<file path="config.mk">
export PLATFORM = asap7
export DESIGN_NAME = pattern_scan_ctrl
export DESIGN_NICKNAME = d
export VERILOG_FILES = /design/src/rtl/seq_ctrl_pkg.sv /design/src/rtl/pattern_matcher.sv /design/src/rtl/pattern_scan_ctrl.sv
export SDC_FILE = /design/constraint.sdc
export NUM_CORES = 1
export LEC_CHECK = 0
export BUFFER_PORTS_ARGS = -buffer_cell BUFx2_ASAP7_75t_R
export CORE_MARGIN = 1
export CORE_UTILIZATION = 26
export CORNER = WC
export DETAILED_ROUTE_END_ITERATION = 12
export SYNTH_ARGS = -nofsm -noshare
export SYNTH_HDL_FRONTEND = slang
export SYNTH_HIERARCHICAL = 1
export SYNTH_MINIMUM_KEEP_SIZE = 0
export SYNTH_SLANG_ARGS = --single-unit
</file>
<file path="constraint.sdc">
# times in ps, capacitances in fF
create_clock -name Clock -period 790 [get_ports Clock]
set_input_delay 79 -clock Clock [delete_from_list [all_inputs] [get_ports Clock]]
set_output_delay 79 -clock Clock [all_outputs]
set_load 0.5 [all_outputs]
</file>
<file path="src/rtl/seq_ctrl_pkg.sv">
// Shared state encoding and default widths for the pattern scan controller.
package seq_ctrl_pkg;

    typedef enum logic [1:0] {
        ST_IDLE = 2'b00,
        ST_SCAN = 2'b01,
        ST_DONE = 2'b10
    } state_t;

    localparam int DEF_PAT_W = 4;
    localparam int DEF_LEN_W = 8;
    localparam int DEF_CNT_W = 8;

endpackage

</file>
<file path="src/rtl/pattern_matcher.sv">
// History shift register, fill counter and pattern compare for the scan controller.
// PATTERN_SCAN_OVERLAP_EN keeps history after a hit; otherwise a hit restarts the fill.
module pattern_matcher
    import seq_ctrl_pkg::*;
#(
    parameter int PAT_W = DEF_PAT_W
) (
    input  logic             Clock,
    input  logic             Reset,
    input  logic             clear,
    input  logic             shift,
    input  logic             data_bit,
    input  logic [PAT_W-1:0] pattern,
    output logic             hit
);

    localparam int FILL_W = $clog2(PAT_W + 1);
    localparam logic [FILL_W-1:0] FULL = FILL_W'(PAT_W);

    logic [PAT_W-1:0]  history;
    logic [PAT_W-1:0]  history_next;
    logic [FILL_W-1:0] fill;
    logic [FILL_W-1:0] fill_next;

    // The fill check stops the all-zero reset history from matching a zero pattern.
    always_comb begin
        history_next = {history[PAT_W-2:0], data_bit};
        fill_next    = (fill == FULL) ? FULL : fill + FILL_W'(1);
        hit          = shift && (fill_next == FULL) && (history_next == pattern);
    end

    always_ff @(posedge Clock) begin
        if (Reset || clear) begin
            history <= '0;
            fill    <= '0;
        end else if (shift) begin
`ifdef PATTERN_SCAN_OVERLAP_EN
            history <= history_next;
            fill    <= fill_next;
`else
            if (hit) begin
                history <= '0;
                fill    <= '0;
            end else begin
                history <= history_next;
                fill    <= fill_next;
            end
`endif
        end
    end

endmodule

</file>
<file path="src/rtl/pattern_scan_ctrl.sv">
// Sequences a programmable serial pattern detector over a window of cfg_len valid bits.
// Optional PATTERN_SCAN_OVERLAP_EN (in pattern_matcher) counts overlapping matches.
module pattern_scan_ctrl
    import seq_ctrl_pkg::*;
#(
    parameter int PAT_W = DEF_PAT_W,
    parameter int LEN_W = DEF_LEN_W,
    parameter int CNT_W = DEF_CNT_W
) (
    input  logic             Clock,
    input  logic             Reset,
    input  logic             start,
    input  logic [PAT_W-1:0] cfg_pattern,
    input  logic [LEN_W-1:0] cfg_len,
    input  logic             w,
    input  logic             w_valid,
    output logic             busy,
    output logic             z,
    output logic             done,
    output logic [CNT_W-1:0] match_count,
    output logic [1:0]       dbg_state
);

    state_t           state;
    logic [PAT_W-1:0] pattern_q;
    logic [LEN_W-1:0] remaining;
    logic             clear;
    logic             shift;
    logic             hit;

    assign dbg_state = state;
    assign clear     = (state == ST_IDLE) && start && (cfg_len != '0);
    assign shift     = (state == ST_SCAN) && w_valid;

    pattern_matcher #(.PAT_W(PAT_W)) u_matcher (
        .Clock    (Clock),
        .Reset    (Reset),
        .clear    (clear),
        .shift    (shift),
        .data_bit (w),
        .pattern  (pattern_q),
        .hit      (hit)
    );

    always_ff @(posedge Clock) begin
        if (Reset) begin
            state       <= ST_IDLE;
            busy        <= 1'b0;
            z           <= 1'b0;
            done        <= 1'b0;
            match_count <= '0;
            remaining   <= '0;
            pattern_q   <= '0;
        end else begin
            z    <= 1'b0;
            done <= 1'b0;
            case (state)
                ST_IDLE: begin
                    if (start) begin
                        match_count <= '0;
                        if (cfg_len != '0) begin
                            pattern_q <= cfg_pattern;
                            remaining <= cfg_len;
                            busy      <= 1'b1;
                            state     <= ST_SCAN;
                        end else begin
                            done  <= 1'b1;
                            state <= ST_DONE;
                        end
                    end
                end
                ST_SCAN: begin
                    if (w_valid) begin
                        remaining <= remaining - LEN_W'(1);
                        if (hit) begin
                            z <= 1'b1;
                            // Saturate rather than wrap so a large count stays meaningful.
                            if (match_count != {CNT_W{1'b1}})
                                match_count <= match_count + CNT_W'(1);
                        end
                        if (remaining == LEN_W'(1)) begin
                            busy  <= 1'b0;
                            done  <= 1'b1;
                            state <= ST_DONE;
                        end
                    end
                end
                ST_DONE: begin
                    state <= ST_IDLE;
                end
                default: begin
                    busy  <= 1'b0;
                    state <= ST_IDLE;
                end
            endcase
        end
    end

endmodule

</file>
# Word level (Yosys, flattened, before mapping)
# Index checks and enable logic that the tools add are counted.
[op_classes]
n_bitwise = 3
n_mux = 28
n_eq_ne = 13
reduce_logical = 15
n_addsub = 3
[op_table]
columns = ["operator", "n"]
rows = [
  ["two-way mux 8 bit", 7],
  ["one-hot mux 8 bit (2 select lines)", 2],
  ["AND reduction 5 bit", 2],
  ["two-way mux 1 bit", 9],
  ["two-way mux 3 bit", 3],
  ["adder 8 x 1 -> 8 bit, second input constant", 1],
  ["== test 8 x 1 -> 1 bit, second input constant", 1],
  ["two-way mux 2 bit", 4],
  ["inequality test 8 bit, second input constant", 1],
  ["nonzero test 8 bit", 1],
  ["subtractor 8 x 1 -> 8 bit, second input constant", 1],
  ["== test 3 bit, second input constant", 2],
  ["inequality test 2 x 1 -> 1 bit, second input constant", 3],
  ["inequality test 2 bit, second input constant", 3],
  ["AND reduction 3 bit", 2],
  ["logical AND 1 bit", 5],
  ["== test 4 bit", 1],
  ["one-hot mux 2 bit (2 select lines)", 1],
  ["AND reduction 4 bit", 1],
  ["adder 3 x 1 -> 3 bit, second input constant", 1],
  ["NOT 1 bit", 3],
  ["one-hot mux 1 bit (3 select lines)", 1],
  ["OR reduction 3 bit", 1],
  ["== test 2 x 1 -> 1 bit, second input constant", 1],
  ["5 further kinds", 5],
]
[totals]
elab_cells = 71
output_inout_bits = 13
regBits = 31
inputBits = 17

# Longest topological paths before layout
[depth]
word_depth = 8
depth_mapped = 14
depth_no_buf = 9

# Hierarchy
# The synthesis kept the hierarchy.
[by_module_without_submodules]
columns = ["mod", "seq_area_each_um2", "n_inst", "area_per_inst_um2", "cells_per_inst"]
rows = [
  ["pattern_scan_ctrl", 7.290, 1, 21.710, 185],
  ["pattern_matcher", 1.750, 1, 5.336, 42],
]

# Worst setup path before layout
# Ideal clock, no wire load.
[synth_timing]
path_kind = "register -> register"
from = "register state[0], in the netlist dbg_state[0]"
to = "register match_count[1]"
setup_slack_ps = 221.3
arrival_time_ps = 560.3
setup_ps = 8.5
n_path_buf = 5
period_less_slack_ps = 568.7
stages_incl_launch_ff = 15
required_ps = 781.5
path_cell_list = "DFFHQNx1 BUFx2 INVx1 BUFx2 AND3x1 BUFx6f NAND2x1 AO211x2 INVx1 OAI21x1 AO221x1 BUFx2 AO21x1 AO32x1 BUFx2"
[synth_between]
elab_chain_len = 6
word_cells_on_any_way = 12
classes_between = "eq/ne: 5; mux: 1; reduce/logical: 6"
[synth_rtl]
columns = ["item", "line", "source"]
rows = [
  ["start, declared", "pattern_scan_ctrl.sv:24", "state_t state;"],
  ["start signal, assigned", "pattern_scan_ctrl.sv:47", "state <= ST_IDLE;"],
  ["start signal, assigned", "pattern_scan_ctrl.sv:65", "state <= ST_SCAN;"],
  ["start signal, assigned", "pattern_scan_ctrl.sv:68", "state <= ST_DONE;"],
  ["== test 2 x 1 -> 1 bit", "pattern_scan_ctrl.sv:33", "assign shift = (state == ST_SCAN) && w_valid;"],
  ["logical AND 1 bit", "pattern_scan_ctrl.sv:33", ""],
  ["via shift", "pattern_scan_ctrl.sv:28", "logic shift;"],
  ["logical AND 1 bit (2 in a row)", "pattern_matcher.sv:29", "hit = shift && (fill_next == FULL) && (history_next == pattern);"],
  ["via hit", "pattern_scan_ctrl.sv:29", "logic hit;"],
  ["inequality test 2 bit (no source line)", "-", ""],
  ["AND reduction 5 bit (no source line)", "-", ""],
  ["end signal, assigned", "pattern_scan_ctrl.sv:79", "match_count <= match_count + CNT_W'(1);"],
  ["end, declared", "pattern_scan_ctrl.sv:20", "output logic [CNT_W-1:0] match_count,"],
]
# The timed path passes the listed nets, and every way through them passes these cells.
# A chain may end at the register's enable or synchronous reset.

# Final worst setup path
[layout_timing]
from = "register state[0], in the netlist dbg_state[0]"
to = "register match_count[7]"
# The elaborated chain is that of the path after synthesis.

==> summary.txt <==
STA
  – Slew margin rel.: approximately 34%
  – Setup violations, final: 0
  – Part of the cycle the worst path needs: roughly four fifths
  – Final worst clock skew: 8.22 ps
  – Endpoints failing hold: 0
  – Worst slew pin tran: 211 ps
  – Tmin final: 629 ps
  – Fmax: 1.59 GHz
  – TNS Setup: 0 ps
  – RSZ-0062 raised after global routing: false
  – Final Max Tran Viols: 0

Outcome
  – Status: completed

Layout
  – Share of layout cells above drive strength 1: 28.0%
  – Commonest non-fill, non-tap cell in the layout: BUFx2
  – Fill count: 473
  – Most frequent cells in the layout: BUFx2 (35), INVx1 (34), DFFHQNx1 (31), AO21x1 (22), AND3x1 (17)
  – Post-layout net count: 252
  – Synth-to-layout area growth: 8.57%
  – Antenna Cells: 0

GRT
  – Grt ovf: 0
  – Vias in the first global route: 1,805
  – First-pass GRT wire length: around 850 microns
  – Pin count of the biggest net entering global routing: 22
  – Total GRT Usage: 4.40%

Synth
  – Synth area leader: DFFHQNx1
  – Post-synthesis sequential area ratio: between 30% and 40%
  – Syn_nets: 244
  – Syn. warnings: 33
  – Synthesized cell area: 27.0 sq um
  – Synth top area cells: DFFHQNx1 (33%), AO21x1 (7.1%), AND3x1 (5.5%)
  – Synthesized flop and latch total: 31
  – Syn Inst Count: approximately 230
  – Yosys cell types: 31
  – Top-area cell type share of the netlist area: 33.4%
  – Synthesized area per cell: ~0.12 sq um

Die
  – Core box area: 101 sq um
  – Initial Utilization: about a quarter
  – Die area: 149 sq um
  – Ports: 30
  – Chip height: 12.2 microns
  – Die X: 12.2 microns
  – Cell Rows: 37

Hold path
  – Hold crit path type: in -> reg

Clock network
  – Clock Latency Late Sink: 77 ps
  – CTS root buf: BUFx2
  – Clk slew on worst S/H paths: 49 ps
  – CTS Buf Count: 5
  – Clock Tree Buf Depth: 2
  – CTS hold repair buffers: 0
  – CTS tree: built
  – Sink Count: 31
  – Htree depth: 2
  – Setup bufs post-CTS: 0
  – Post_cts resized: 0

Route
  – Via count: 1,950
  – DR WL/cell: about 1.8 microns
  – Via density: 6.29
  – Detailed Routing Iterations Pass 1: 3
  – Residual DRC: 0
  – Total wire length: 543 microns
  – Post-DRT Antenna Nets: 0
  – Initial DRC count: 74

Placement
  – DP Wirelength: 397 microns
  – GPL Wtd Cong: 0.514
  – # port buffers: 29

Setup path
  – Critical path type: reg -> reg
  – Critical Path AT: 680 ps
  – Slowest CP cell: DFFHQNx1
  – CP cell instances: INVx1, AND3x1, NAND2x1, AO211x2, INVx1, OAI21x1, AO221x1, OR3x1, AOI211x1
  – Stages on the worst setup path: 9
  – Req. time, crit path: 841 ps
  – RR Endpoint: match_count[7]$_SDFFE_PP0P_
  – CP delay by family, top: simple AND/OR/NAND/NOR gates
  – Beginning of the critical path: dbg_state[0]$_SDFFE_PP0P_
  – R2R depth: 9
  – Worst Path Max Fanout: 12
  – CP peak stage delay: about 120 ps
  – Critical path buffer and inverter count: 2
  – Critical path destination: match_count[7]$_SDFFE_PP0P_
  – Reg2Reg Setup Slack: 161 ps
  – Crit path top cell by count: INVx1
  – Critical Path Start Type: register
  – Worst reg2reg path startpoint: dbg_state[0]$_SDFFE_PP0P_
  – Critical Path End Type: register

Pwr
  – Pwr/cell area: between 2000 and 3000 nW/um^2
  – VDD IR-drop max: 0.775 mV
  – Pwr Total: roughly 0.086 mW
  – P_leak: 333 nW

Flow run
  – Max_cap viols: 0
==> cell families (layout without fill, tap and decap cells) <==
family,Yosys count,in the layout,synth area share [%]
buf+inv,63,72,15.6
flops,31,31,33.4
simple gates,65,65,22.2
compound gates,63,63,25.7
xor+xnor,5,5,3.13
==> per-layer routing <==
layer / vias to the layer above / wire, microns / track usage [%]
M1: 785 / - / -
M5: 0 / 19 / 1.60
M4: 22 / 40 / 1.60
M3: 95 / 247 / 8.30
M7: - / 0 / 0
M6: 0 / 0 / 0
M2: 1048 / 235 / 10.1
==> where the power goes <==
part	total, mW	internal [mW]	switching [mW]
clock	0.0220	0.00956	0.0124
sequential	0.0423	0.0398	0.00242
combinational	0.0215	0.0103	0.0109
==> worst reg2reg max path: cells and delay by family (launching register included) <==
kind | cells | stage delay [ps]
AOI/OAI and AO/OA | 4 | 170
buffers and inverters | 2 | 111
DFF | 1 | 121
and+or+nand+nor | 3 | 201
==> cell type report <==
class                      instances  area [sq um]  area share, %
clock buffer                       8         0.671           2.28
sequential                        31          9.04           30.8
inverter                          35          1.59           5.41
tap                               74          2.16           7.35
multi-input combinational        133          13.8           47.0
timing repair buffer              29          2.11           7.20
==> flip-flops by register name, summed over array words and instances (netlist names) <==
register and cells:
z 1, remaining 8, u_matcher/fill 3, pattern_q 4
busy 1, match_count 8, u_matcher/history 3, dbg_state 2
done 1
==> worst min path at each step <==
stage | startpoint | to | slack (ps) | cells past startpoint
after floorplan | match_count[7]$_SDFFE_PP0P_ | match_count[7]$_SDFFE_PP0P_ | 88 | 1
after global placement | match_count[7]$_SDFFE_PP0P_ | match_count[7]$_SDFFE_PP0P_ | 98 | 1
after detailed placement | match_count[7]$_SDFFE_PP0P_ | match_count[7]$_SDFFE_PP0P_ | 98 | 1
after CTS | cfg_len[4] | remaining[4]$_SDFFE_PP0P_ | 39 | 3
after global routing | cfg_len[4] | remaining[4]$_SDFFE_PP0P_ | 37 | 3
final | cfg_len[4] | remaining[4]$_SDFFE_PP0P_ | 41 | 3
==> stage by stage <==
stage	cell area [sq um]	hold slack [ps]	setup slack [ps]	util (%)	instances
6_report	29.4	40.6	161	29.0	310
5_1_grt	29.4	37.3	137	29.0	310
4_1_cts	29.4	39.1	163	29.0	310
3_5_place_dp	28.7	98.4	174	28.3	302
3_3_place_gp	28.7	97.5	191	28.3	302
2_1_floorplan	27.0	88.2	221	-	227
==> synthesized netlist by cell type <==
master    instances
OAI21x1           6
BUFx2            16
INVx5             1
AO21x1           22
AOI221x1          1
OA21x2            5
XNOR2x1           3
DFFHQNx1         31
OR3x1             9
OR3x2             1
NOR2x1           10
AND2x2            6
AO32x1           11
NAND2x1           8
BUFx3             7
AND4x1            4
OR5x1             2
BUFx6f            4
XNOR2x2           2
AOI21x1           3
OR4x1             3
OR2x2             2
AOI211x1          1
OA211x2          11
BUFx12f           1
INVx1            34
NAND3x1           1
AO211x2           1
AO221x1           2
AND5x1            2
AND3x1           17
No activity file was read; power rests on OpenSTA's default activity.
